`config.mk`:
```
export PLATFORM = ihp-sg13g2
export DESIGN_NAME = mem_port_arbiter
export DESIGN_NICKNAME = d
export VERILOG_FILES = /design/src/rtl/mem_port_arbiter.sv
export SDC_FILE = /design/constraint.sdc
export NUM_CORES = 1
export LEC_CHECK = 0
export BUFFER_PORTS_ARGS = -buffer_cell sg13g2_buf_1
export CAP_MARGIN = 15
export CORE_MARGIN = 22
export CORE_UTILIZATION = 53
export CTS_BUF_LIST = sg13g2_buf_16
export DETAILED_ROUTE_END_ITERATION = 7
export PLACE_DENSITY_LB_ADDON = 0.15
export SYNTH_ARGS = -nofsm -noshare
export SYNTH_HDL_FRONTEND = slang
export SYNTH_SLANG_ARGS = --single-unit
```
`constraint.sdc`:
```
create_clock -name CLK -period 3.7 [get_ports CLK]
set_clock_uncertainty 0.2 [all_clocks]
set_input_delay 0.37 -clock CLK [delete_from_list [all_inputs] [get_ports CLK]]
set_output_delay 0.37 -clock CLK [all_outputs]
set_load 0.005 [all_outputs]
```
`src/rtl/mem_port_arbiter.sv`:
```
// Arbitrates one fixed-latency single-ported memory between the fetch (I) and memory-stage (D) ports.
// Define ARB_STATS_EN to add saturating grant/conflict statistics outputs.
module mem_port_arbiter #(
   parameter int unsigned MEM_LAT    = 2,
   parameter int unsigned STARVE_MAX = 4
) (
   input  logic        CLK,
   input  logic        RST_N,
   input  logic        I_REQ,
   input  logic [15:0] I_ADDR,
   output logic        I_ACK,
   output logic [31:0] I_RDATA,
   input  logic        D_REQ,
   input  logic        D_WE,
   input  logic [15:0] D_ADDR,
   input  logic [31:0] D_WDATA,
   input  logic [1:0]  D_SIZE,
   input  logic        D_SIGNED,
   output logic        D_ACK,
   output logic [31:0] D_RDATA,
   output logic        MEM_EN,
   output logic        MEM_WE,
   output logic [15:0] MEM_ADDR,
   output logic [31:0] MEM_WDATA,
   output logic [1:0]  MEM_SIZE,
   output logic        MEM_SIGNED,
   input  logic [31:0] MEM_RDATA,
   output logic        BUSY
`ifdef ARB_STATS_EN
   ,
   output logic [15:0] STAT_I_GNT,
   output logic [15:0] STAT_D_GNT,
   output logic [15:0] STAT_CONFL
`endif
);

   typedef enum logic [1:0] {IDLE, WAIT, DONE} state_t;

   state_t      state;
   logic [3:0]  cnt;
   logic [2:0]  starve_cnt;
   logic        win_d;
   logic        grant_d;

   // D has priority unless fetch has been passed over STARVE_MAX times in a row
   always_comb begin
      grant_d = D_REQ && !(I_REQ && (starve_cnt == 3'(STARVE_MAX)));
   end

   always_ff @(posedge CLK or negedge RST_N) begin
      if (!RST_N) begin
         state      <= IDLE;
         cnt        <= '0;
         starve_cnt <= '0;
         win_d      <= 1'b0;
         I_ACK      <= 1'b0;
         I_RDATA    <= '0;
         D_ACK      <= 1'b0;
         D_RDATA    <= '0;
         MEM_EN     <= 1'b0;
         MEM_WE     <= 1'b0;
         MEM_ADDR   <= '0;
         MEM_WDATA  <= '0;
         MEM_SIZE   <= '0;
         MEM_SIGNED <= 1'b0;
         BUSY       <= 1'b0;
      end else begin
         MEM_EN <= 1'b0;
         case (state)
            IDLE: begin
               if (I_REQ || D_REQ) begin
                  state  <= WAIT;
                  BUSY   <= 1'b1;
                  MEM_EN <= 1'b1;
                  cnt    <= 4'(MEM_LAT - 1);
                  win_d  <= grant_d;
                  if (grant_d) begin
                     MEM_WE     <= D_WE;
                     MEM_ADDR   <= D_ADDR;
                     MEM_WDATA  <= D_WDATA;
                     MEM_SIZE   <= D_SIZE;
                     MEM_SIGNED <= D_SIGNED;
                     if (!I_REQ)
                        starve_cnt <= '0;
                     else if (starve_cnt != 3'd7)
                        starve_cnt <= starve_cnt + 3'd1;
                  end else begin
                     MEM_WE     <= 1'b0;
                     MEM_ADDR   <= I_ADDR;
                     MEM_SIZE   <= 2'd2;
                     MEM_SIGNED <= 1'b0;
                     starve_cnt <= '0;
                  end
               end
            end
            WAIT: begin
               if (cnt == 4'd0) begin
                  state <= DONE;
                  if (win_d) begin
                     D_ACK <= 1'b1;
                     if (!MEM_WE)
                        D_RDATA <= MEM_RDATA;
                  end else begin
                     I_ACK   <= 1'b1;
                     I_RDATA <= MEM_RDATA;
                  end
               end else begin
                  cnt <= cnt - 4'd1;
               end
            end
            DONE: begin
               state <= IDLE;
               I_ACK <= 1'b0;
               D_ACK <= 1'b0;
               BUSY  <= 1'b0;
            end
            default: state <= IDLE;
         endcase
      end
   end

`ifdef ARB_STATS_EN
   logic gnt_fire;

   always_comb begin
      gnt_fire = (state == IDLE) && (I_REQ || D_REQ);
   end

   always_ff @(posedge CLK or negedge RST_N) begin
      if (!RST_N) begin
         STAT_I_GNT <= '0;
         STAT_D_GNT <= '0;
         STAT_CONFL <= '0;
      end else if (gnt_fire) begin
         if (grant_d && (STAT_D_GNT != '1))
            STAT_D_GNT <= STAT_D_GNT + 16'd1;
         if (!grant_d && (STAT_I_GNT != '1))
            STAT_I_GNT <= STAT_I_GNT + 16'd1;
         if (I_REQ && D_REQ && (STAT_CONFL != '1))
            STAT_CONFL <= STAT_CONFL + 16'd1;
      end
   end
`endif

endmodule
```
* Word-level counts from Yosys, hierarchy flattened
Index checks and enable logic that the tools add are counted.
** Word-level totals
- Logic and storage cells :: 71
- Memories :: 0
- Latch bits :: 0
- Output and inout port bits :: 120
- Bits in read-only memories :: 0
- Register bits :: 130
- Memory bits (writable) :: 0
** Cells by class
- Equality and inequality tests :: 10
- Add/sub/neg operators :: 2
- Muxes and demuxes :: 23
- Bitwise logic cells :: 2
- Div/mod/pow operators :: 0
- Reduce and logical (&&, ||, !) cells :: 19
- Multipliers :: 0
- Magnitude comparators :: 0
- Shifts and indexed selects :: 0
** Operator list (number)
- 3-bit AND reduction :: 6
- 16-bit 2-to-1 mux :: 1
- 2-bit inequality test (second input constant) :: 5
- 1-bit 2-to-1 mux :: 9
- 3-bit 2-to-1 mux :: 3
- 4-bit 2-to-1 mux :: 2
- 4-bit one-hot mux with 2 select lines :: 1
- 2-bit 2-to-1 mux :: 3
- 1-bit one-hot mux with 2 select lines :: 3
- 2-bit AND reduction :: 3
- 2-bit nonzero test :: 3
- 4-bit zero test :: 1
- 2-bit one-hot mux with 2 select lines :: 1
- 4-bit AND reduction :: 1
- 4-bit by 1-bit subtractor with 4-bit output (second input constant) :: 1
- 3-bit by 1-bit adder with 3-bit output (second input constant) :: 1
- 3-bit == test (second input constant) :: 1
- 3-bit by 2-bit inequality test with 1-bit output (second input constant) :: 1
- 3-bit inequality test (second input constant) :: 1
- 2-bit by 1-bit == test with 1-bit output (second input constant) :: 1
- 2-bit == test (second input constant) :: 1
- 1-bit logical AND :: 2
- 2-bit zero test :: 1
- 1-bit inverter :: 2
- other kinds (2) :: 2

* Depth between registers and ports, before layout
Gate-level depths: netlist of run 1.
- Word-level depth :: 6
- Depth in mapped cells :: 7
- Gate-level depth less buffers :: 5

* Worst setup path after synthesis of run 1
No wires, ideal clock.
- Path kind :: input -> register
- Start :: input I_REQ
- End :: register MEM_WDATA[13]
- Library setup time :: 0.122 ns
- Stages :: 7
- Required time :: 3.378 ns
- Slack :: 2.279 ns
- Arrival time :: 1.100 ns
- Cells stage by stage :: nand2_1 -> o21ai_1 -> buf_4 -> nor3_1 -> buf_2 -> buf_2 -> mux2_1
** Between the ends
- Word-level cells in the longest chain between the ends :: 4
** RTL lines
- start, declared :: line 9 : input logic I_REQ,
- 1-bit logical AND :: line 47 : grant_d = D_REQ && !(I_REQ && (starve_cnt == 3'(STARVE_MAX)));
- 1-bit zero test :: line 47
- 1-bit logical AND :: line 47
- 3-bit AND reduction (no source line) *
- end signal, assigned :: line 63 : MEM_WDATA <= '0;
- end signal, assigned :: line 80 : MEM_WDATA <= D_WDATA;
- end, declared :: line 24 : output logic [31:0] MEM_WDATA,
Mark *: on every way between the ends. The rest lies on a longest branch, timed or not.
A chain may end at the register's enable or synchronous reset.

* Final worst setup path of run 1
- Start :: register state[1]
- End :: register I_RDATA[12]
** Between the ends
- Word-level cells in the longest chain between the ends :: 2
** RTL lines
- start, declared :: line 39 : state_t state;
- start signal, assigned :: line 52 : state <= IDLE;
- start signal, assigned :: line 72 : state <= WAIT;
- start signal, assigned :: line 98 : state <= DONE;
- 2-bit by 1-bit == test with 1-bit output :: line 69 : case (state)
- 3-bit AND reduction (no source line)
- end signal, assigned :: line 57 : I_RDATA <= '0;
- end signal, assigned :: line 105 : I_RDATA <= MEM_RDATA;
- end, declared :: line 12 : output logic [31:0] I_RDATA,
Every way passes these cells.

==> results of run 1 <==
[critical path: cells and delay by family (launching register included)]
| kind | cells | cell delay (ns) |
|---|---|---|
| buffers and inverters | 2 | 0.56 |
| multiplexers | 1 | 0.22 |
| flip-flops | 1 | 0.20 |
| AND/OR/NAND/NOR | 3 | 0.72 |
[logic make-up (layout without fill, tap and decap cells)]
kind of cell | Yosys count | count (layout)
flops | 130 | 130
compound gates | 21 | 21
simple gates | 32 | 32
mux | 129 | 129
buf+inv | 27 | 323
[power by group through the flow]
stage	sequential, uW	clock [uW]	combinational (uW)
global placement	3080	0	1230
global route	3150	2620	1370
CTS	3100	2550	1280
finish	3090	2540	1250
detailed placement	3090	0	1260
floorplan	3060	0	710
[worst paths after layout]
kind,startpoint,end,slack (ns)
max,state[1]$_DFFE_PN0P_,I_RDATA[12]$_DFFE_PN0P_,1.67
min,D_WE,MEM_WE$_DFFE_PN0P_,0.07
max reg2reg,state[1]$_DFFE_PN0P_,I_RDATA[12]$_DFFE_PN0P_,1.67
min reg2reg,MEM_SIGNED$_DFFE_PN0P_,MEM_SIGNED$_DFFE_PN0P_,0.09
max in group asynchronous,RST_N,I_RDATA[21]$_DFFE_PN0P_,2.12
min in group asynchronous,RST_N,I_ACK$_DFFE_PN0P_,0.22
[synth_stat cells]
| master | count |
|---|---|
| nor4_1 | 1 |
| or2_1 | 3 |
| and2_1 | 1 |
| nand3b_1 | 1 |
| inv_1 | 10 |
| nand3_1 | 2 |
| o21ai_1 | 10 |
| nor4_2 | 1 |
| nand2b_2 | 1 |
| a22oi_1 | 3 |
| nand2b_1 | 4 |
| dfrbpq_1 | 130 |
| buf_8 | 6 |
| nor2_1 | 5 |
| nand2_1 | 6 |
| or3_1 | 1 |
| buf_2 | 3 |
| buf_1 | 3 |
| nor3_1 | 4 |
| mux2_1 | 129 |
| nor2b_1 | 1 |
| buf_4 | 5 |
| a21o_1 | 4 |
| or4_1 | 1 |
| a21oi_1 | 4 |
[state kept, by name (all words and copies together), names as in the netlist, 2 cells and up]
register and flops:
MEM_WDATA 32, D_RDATA 32, cnt 4, MEM_ADDR 16
I_RDATA 32, starve_cnt 3, MEM_SIZE 2, state 2
[cell type report]
cell class                      instances  share of cell area [%]
Timing Repair Buffer                  262                   14.19
Multi-Input combinational cell        182                   21.28
Clock inverter                          2                 0.08116
Sequential cell                       130                   47.48
Clock buffer                           49                   16.57
Inverter                               10                  0.4058
[metrics by stage]
| step | util, % | instances | hold slack (ns) |
|---|---|---|---|
| 6_report | 75.71 | 635 | 0.06553 |
| 5_1_grt | 75.71 | 635 | 0.05884 |
| 4_1_cts | 75.71 | 635 | 0.04919 |
| 3_5_place_dp | 63.10 | 584 | 0.08710 |
| 3_3_place_gp | 63.10 | 584 | 0.07419 |
| 2_1_floorplan | - | 339 | 0.06447 |
[layer usage]
metal / global-route usage [%] / wire length (um) / up-vias
Metal1: - / - / 1904
Metal2: 24.90 / 12570 / 1681
Metal3: 13.91 / 9144 / 53
Metal4: 0.2322 / 388 / 6
Metal5: 0 / 32 / -
==> flow_summary.ini, run 1 <==
[status]
status = finished, violations left
violations = max-fanout violations

[flow_run]
drv_cap = 0

[sta]
slew_viol_final = 0
setup_slack_ns = 1.669
setup_viol = 0
relSlewSlack_pct = 76.98
setup_tns_ns = 0
tightest_slew_ns = 0.5772
fmax_mhz = 492.4
fin_crit_ns = 2.031
min_period_over_period_pct = 54.89
rsz0062_at_grt = no
drv_fanout = 1
hold_violations = 0

[yosys]
synth_comb_area_leader = multiplexers
synth_area_leaders = dfrbpq_1, mux2_1, buf_8
synth_xor_area_share_pct = 0
synthMuxAreaShare_pct = 24.53
syn_area_um2 = 9540
syn_inst = 339
synthesis.nets = 443
synth-simple-area-share_pct = 3.176
yosysWarnings = 1
ys_ff_latch = 130
synth_seq_area_share_pct = 66.76
avgSynthCellArea_um2 = 28.14
synth_compound_area_share_pct = 2.205
ys_types = 25
netlist.area_leader.share_pct = 66.76
synth_top_cell_by_area = dfrbpq_1

[pwr]
p_leak_uw = 0.3995
power.internal_uw = 5477
combinationalPowerShare_pct = 18.2
p_seq_share_pct = 44.9
switching_share_pct = 20.44
power_density_nw_per_um2 = 513.3
finalPower_uw = 6885
clkPwrFrac_pct = 36.9
peakVddDrop_mv = 4.831
switchingPower_uw = 1408

[routing]
route.detailed.drc = 0
via_count = 3644
drtPass1Iterations = 4
routed_wl_mm = 22.13
via_per_inst = 5.739
wl_per_cell_um = 34.86
first_iter_violations = 158
drtAntennaViolNets = 0

[worst_setup_path]
criticalPathCategory = flop to flop
cp-end-kind = flop
cpMaxStageDelayCell = nor2b_1
crit_fanout = 8
cp-start-kind = flop
critical-path-max-stage-delay_ns = 0.36
cp_data_arrival_time_ns = 1.99
rr_worst_depth = 6
required_ns = 3.66
path_cells = nand2b_2 > nor4_2 > nor2b_1 > buf_1 > buf_1 > mux2_1
cpMostUsedCell = buf_1

[clock_network]
cts_max_level = 5
clock_sink_count = 130
hold_buffers = 0
clkTransAtPathRegs_ns = 0.02
clk_latency_ns = 0.28
clockRootBuffer = buf_16
cts_resized = 0
cts_setup_buffers = 0
numCtsBuffers = 49
cts_tree = built
clk_path_buf_depth = 3

[die]
die_h_um = 178.2
num_io_pins = 224
taps = 0
die_w_um = 178.2
core_area_um2 = 17720
dieArea_um2 = 31740
rows = 35
start_util_pct = 53.85

[finish]
nNetsFinal = 739
syn2layout_area_growth_pct = 40.61
mostFrequentLayoutCell = buf_1
multiInputGateArea_um2 = 2854
diodes = 0
seq_area_um2 = 6369
nFillCells = 683
final_cell_mix = buf_1, dfrbpq_1, mux2_1
final_area_um2 = 13410
drive_above_1_share_pct = 8.189

[place]
place_area_um2 = 11180
hpwl_mm = 16.72
place_ws_ns = 1.462
io_buffers = 223
place_congestion = 0.5910

[hold_path]
hold_path.class = input port to flop
hold-path-cell-count = 3

[global_route]
grt_pass1_wl_mm = 32.26
groute.usage.overall_pct = 9.421
grt_max_degree = 17
first_global_vias = 4007
antenna_found_initial = 0
grt_overflow = 0
(Power assumes the default switching activity.)
==> inputs of run 2 (changes only) <==
- CORE_UTILIZATION: 53 -> 45
- clock period: 3.7 -> 1.8 ns (I/O delays scaled with it)
==> run 2 against run 1 <==
The flow still finishes with violations (max-fanout violations). Sequential cell count is the same. Critical path depth grew 2. Wire length grew 7.0%. Die area grew 13%. Power grew 110%. First-iteration DRC count is the same. Non-clock buffer count grew 116. Setup slack lost 1.6 ns. Critical path type is now input port to flop. Largest cell class unchanged. Largest power group unchanged. Highest routed layer is now Metal4.
==> flow_summary.ini, run 2 (synthesis gave the netlist of run 1 again) <==
[worst_setup_path]
r2r_slack_ns = 0.19
required_ns = 1.76
r2r_start = state[1]$_DFFE_PN0P_
cp-end-kind = flop
cp_data_arrival_time_ns = 1.65
criticalPathCategory = input port to flop
rr_worst_depth = 6
cp-start-kind = input port
crit_fanout = 6
r2r_end = I_RDATA[30]$_DFFE_PN0P_

[global_route]
grt_max_degree = 17
grt_pass1_wl_mm = 35.76
antenna_found_initial = 0
grt_overflow = 0
groute.usage.overall_pct = 8.962
first_global_vias = 4656

[finish]
nNetsFinal = 855
syn2layout_area_growth_pct = 59.51
final_cell_mix = buf_1, dfrbpq_1, mux2_1
diodes = 0
top_regs = D_RDATA: 32 flops, I_RDATA: 32 flops, MEM_WDATA: 32 flops
drive_above_1_share_pct = 8.123
mostFrequentLayoutCell = buf_1

[status]
violations = max-fanout violations
status = finished, violations left

[sta]
min_period_over_period_pct = 94.31
setup_viol = 0
tightest_slew_ns = 0.2251
hold_violations = 0
rsz0062_at_grt = no
drv_fanout = 1
relSlewSlack_pct = 91.02
hold_ws_ns = 0.001036
slew_viol_final = 0
fin_crit_ns = 1.698
fmax_mhz = 589.0
setup_tns_ns = 0

[die]
die_w_um = 189.6
rows = 38
dieArea_um2 = 35950
taps = 0
start_util_pct = 45.67
die_h_um = 189.6
core_area_um2 = 20890
num_io_pins = 224

[hold_path]
hold_path.class = input port to flop
hold-path-cell-count = 3
hold_end = MEM_ADDR[7]$_DFFE_PN0P_
min_from = D_ADDR[7]

[routing]
wl_metal4_um = 281
routed_wl_mm = 23.67
via_per_inst = 5.453
first_iter_violations = 158
metal3_length_mm = 10.59
wl_metal2_mm = 12.80
drtPass1Iterations = 4
top_layer = Metal4
wl_per_cell_um = 31.52
route.detailed.drc = 0
via_count = 4095
drtAntennaViolNets = 0

[flow_run]
drv_cap = 0

[clock_network]
clock_sink_count = 130
clkTransAtPathRegs_ns = 0.02
numCtsBuffers = 49
clockRootBuffer = buf_16
cts_max_level = 5
cts_tree = built
cts_setup_buffers = 0
clk_path_buf_depth = 3
clk_latency_ns = 0.27

[pwr]
p_leak_uw = 0.5334
peakVddDrop_mv = 11.32
power_density_nw_per_um2 = 936.5

[place]
io_buffers = 223
hpwl_mm = 16.81
place_congestion = 0.6141
[run 2: cell count changes in the layout (fill, tap and decap cells not counted), sizes merged]
cell / previous run / this run
dlygate4sd3: 0 / 102
buf: 311 / 325
[run 2: cell type report]
class / instances / area [um^2]
clock buffers: 49 / 2223
clock inverters: 2 / 10.89
fillers: 767 / 5674
inverters: 10 / 54.43
multi-input cells: 182 / 2854
flip-flops and latches: 130 / 6369
repair buffers: 378 / 3707
[run 2: timing repair]
action,4_1_cts,5_1_grt
setup endpoints to repair,0,3
gates resized for setup,0,1
hold endpoints to repair,118,0
hold buffers,102,0
[run 2: per-layer routing]
layer   up-vias  GRT usage (%)
Metal1     2139              -
Metal3       52          14.09
Metal5        -              0
Metal4        0        0.07491
Metal2     1904          22.67
[run 2: worst max path at each step]
| stage | start | endpoint | slack (ns) |
|---|---|---|---|
| 2_1_floorplan | starve_cnt[0]$_DFFE_PN0P_ | MEM_WDATA[13]$_DFFE_PN0P_ | 0.49 |
| 3_3_place_gp | state[1]$_DFFE_PN0P_ | I_RDATA[30]$_DFFE_PN0P_ | 0.22 |
| 3_5_place_dp | state[1]$_DFFE_PN0P_ | I_RDATA[31]$_DFFE_PN0P_ | 0.18 |
| 4_1_cts | I_REQ | MEM_ADDR[4]$_DFFE_PN0P_ | 0.07 |
| 5_1_grt | I_REQ | MEM_ADDR[4]$_DFFE_PN0P_ | 0.02 |
| 6_report | I_REQ | MEM_ADDR[4]$_DFFE_PN0P_ | 0.10 |
[run 2: report_power, final]
| group | internal [uW] | total [uW] | switching, uW |
|---|---|---|---|
| clock network | 3940 | 5190 | 1250 |
| registers | 5850 | 6360 | 509 |
| logic | 1620 | 2700 | 1080 |
| total | 11400 | 14300 | 2840 |
[run 2: worst max-delay path, stage by stage]
cell	delay [ns]
dlygate4sd3_1	0.35
buf_1	0.09
nand2_1	0.07
o21ai_1	0.12
buf_2	0.16
mux2_1	0.18
dlygate4sd3_1	0.38
mux2_1	0.11
[run 2: through the flow]
stage / util [%] / power (uW) / cell area [um^2] / setup WS, ns / instances
floorplan: - / 7747 / 9540 / 0.4929 / 339
global placement: 54.17 / 8920 / 11320 / 0.2211 / 598
global route: 72.84 / 14820 / 15220 / 0.02200 / 751
finish: 72.84 / 14250 / 15220 / 0.1023 / 751
detailed placement: 54.17 / 8957 / 11320 / 0.1797 / 598
CTS: 72.83 / 14330 / 15220 / 0.07162 / 751
==> inputs of run 3 (changes only) <==
- CORE_UTILIZATION: 45 -> 40
==> run 3 against run 2 <==
The flow still finishes with violations (max-fanout violations). Core utilization is 7.6 points lower. Critical path depth stayed put. Sequential cell count stayed put. Maximum frequency is 1.6% higher. Power is 0.10% higher. Setup slack better by 0.027 ns. Clock power hardly changed. Wire length is 1.3% higher. Register-to-register slack hardly changed. Cell area is 0.13% lower. Largest power group unchanged. Sequential power hardly changed. Count of clock-buffer cells in the layout stayed put.
==> flow_summary.ini, run 3 (synthesis gave the netlist of run 1 again) <==
[status]
status = finished, violations left
violations = max-fanout violations

[die]
start_util_pct = 40.95
dieArea_um2 = 39380
die_h_um = 198.4
taps = 0
rows = 40
core_area_um2 = 23300
die_w_um = 198.4
num_io_pins = 224

[worst_setup_path]
critical-path-max-stage-delay_ns = 0.38
rr_worst_depth = 6
required_ns = 1.78
criticalPathCategory = input port to flop
critPathCapture = MEM_ADDR[6]$_DFFE_PN0P_
r2r_end = MEM_ADDR[6]$_DFFE_PN0P_
r2r_start = starve_cnt[0]$_DFFE_PN0P_
crit_fanout = 4
r2r_slack_ns = 0.20
cp-start-kind = input port
path_cells = dlygate4sd3_1 > buf_1 > nand2_1 > o21ai_1 > buf_1 > mux2_1 > dlygate4sd3_1 > mux2_1
cp_data_arrival_time_ns = 1.65
cp-end-kind = flop
cpMaxStageDelayCell = dlygate4sd3_1
crit_path_start = I_REQ

[finish]
final_util_pct = 65.23
syn2layout_area_growth_pct = 59.30
nFillCells = 960
layoutNonFillerInstCount = 748
diodes = 0
drive_above_1_share_pct = 8.021
mostFrequentLayoutCell = buf_1
multiInputGateArea_um2 = 2854
top_regs = D_RDATA: 32 flops, I_RDATA: 32 flops, MEM_WDATA: 32 flops
seq_area_um2 = 6369
nNetsFinal = 852
final_cell_mix = buf_1, dfrbpq_1, mux2_1

[clock_network]
clk_latency_ns = 0.30
cts_tree = built
clk_path_buf_depth = 3
numCtsBuffers = 49
cts_setup_buffers = 0
hold_buffers = 102
cts_resized = 0
clock_sink_count = 130
cts_max_level = 5
clockRootBuffer = buf_16
clkTransAtPathRegs_ns = 0.02

[hold_path]
hold_path.class = flop to flop

[place]
hpwl_mm = 17.05
place_congestion = 0.6221
io_buffers = 223
placed_cells = 594

[routing]
drtAntennaViolNets = 0
first_iter_violations = 147
wl_per_cell_um = 32.05
via_per_inst = 5.406
via_count = 4044
drtPass1Iterations = 4
routed_wl_mm = 23.97
route.detailed.drc = 0

[sta]
setup_viol = 0
fmax_mhz = 598.7
rsz0062_at_grt = no
drv_fanout = 1
relSlewSlack_pct = 90.55
tightest_slew_ns = 0.2370
fin_crit_ns = 1.670
hold_violations = 0
setup_tns_ns = 0
slew_viol_final = 0
min_period_over_period_pct = 92.79

[pwr]
power_density_nw_per_um2 = 938.7
peakVddDrop_mv = 16.04
p_leak_uw = 0.6847

[global_route]
groute.usage.overall_pct = 8.258
grt_max_degree = 17
grt_pass1_wl_mm = 35.65
grt_overflow = 0
first_global_vias = 4598
antenna_found_initial = 0

[flow_run]
drv_cap = 0
run 3: cell count changes in the layout (fill, tap and decap cells not counted), sizes merged:
cell	change
buf	-4
dlygate4sd3	+1
run 3: worst min-delay path by stage:
stage                                        from                 endpoint  cells after the start
after global routing       MEM_SIGNED$_DFFE_PN0P_   MEM_SIGNED$_DFFE_PN0P_                      2
after global placement    MEM_SIZE[0]$_DFFE_PN0P_  MEM_SIZE[0]$_DFFE_PN0P_                      2
after floorplan                cnt[3]$_DFFE_PN0P_       cnt[3]$_DFFE_PN0P_                      2
final                      MEM_SIGNED$_DFFE_PN0P_   MEM_SIGNED$_DFFE_PN0P_                      2
after detailed placement   MEM_SIGNED$_DFFE_PN0P_   MEM_SIGNED$_DFFE_PN0P_                      2
after CTS                                   D_REQ         BUSY$_DFFE_PN0P_                      5
run 3: final cells by class:
type	count	area share, %
multi-input combinational	182	18.78
timing repair buffer	375	24.26
sequential	130	41.91
clock inverter	2	0.07163
clock buffer	49	14.63
inverter	10	0.3582
run 3: per-layer routing:
layer	up-vias	routed length [um]	global-route usage, %
Metal5	-	0	0
Metal4	0	415	0.1927
Metal3	60	10810	13.13
Metal2	1851	12740	20.57
Metal1	2133	-	-
run 3: critical path: cells and delay by family:
family	cells	cell delay, ns
multiplexers	2	0.29
buffers and inverters	4	1.00
AND/OR/NAND/NOR	1	0.06
AO/OA/AOI/OAI	1	0.12
run 3: stage by stage:
step	total power [uW]	setup WS, ns	instance area, um^2	hold WS, ns
6_report	14270	0.1297	15200	0.08723
4_1_cts	14340	0.1132	15180	0.02931
3_3_place_gp	8929	0.2433	11280	0.07416
2_1_floorplan	7747	0.4929	9540	0.06447
3_5_place_dp	8968	0.2348	11280	0.08010
5_1_grt	14860	0.008082	15200	0.09262
run 3: where the power goes:
part | switching, uW | internal, uW | total [uW]
combinational | 1110 | 1620 | 2720
clock | 1260 | 3940 | 5200
sequential | 492 | 5850 | 6340
total | 2860 | 11400 | 14300
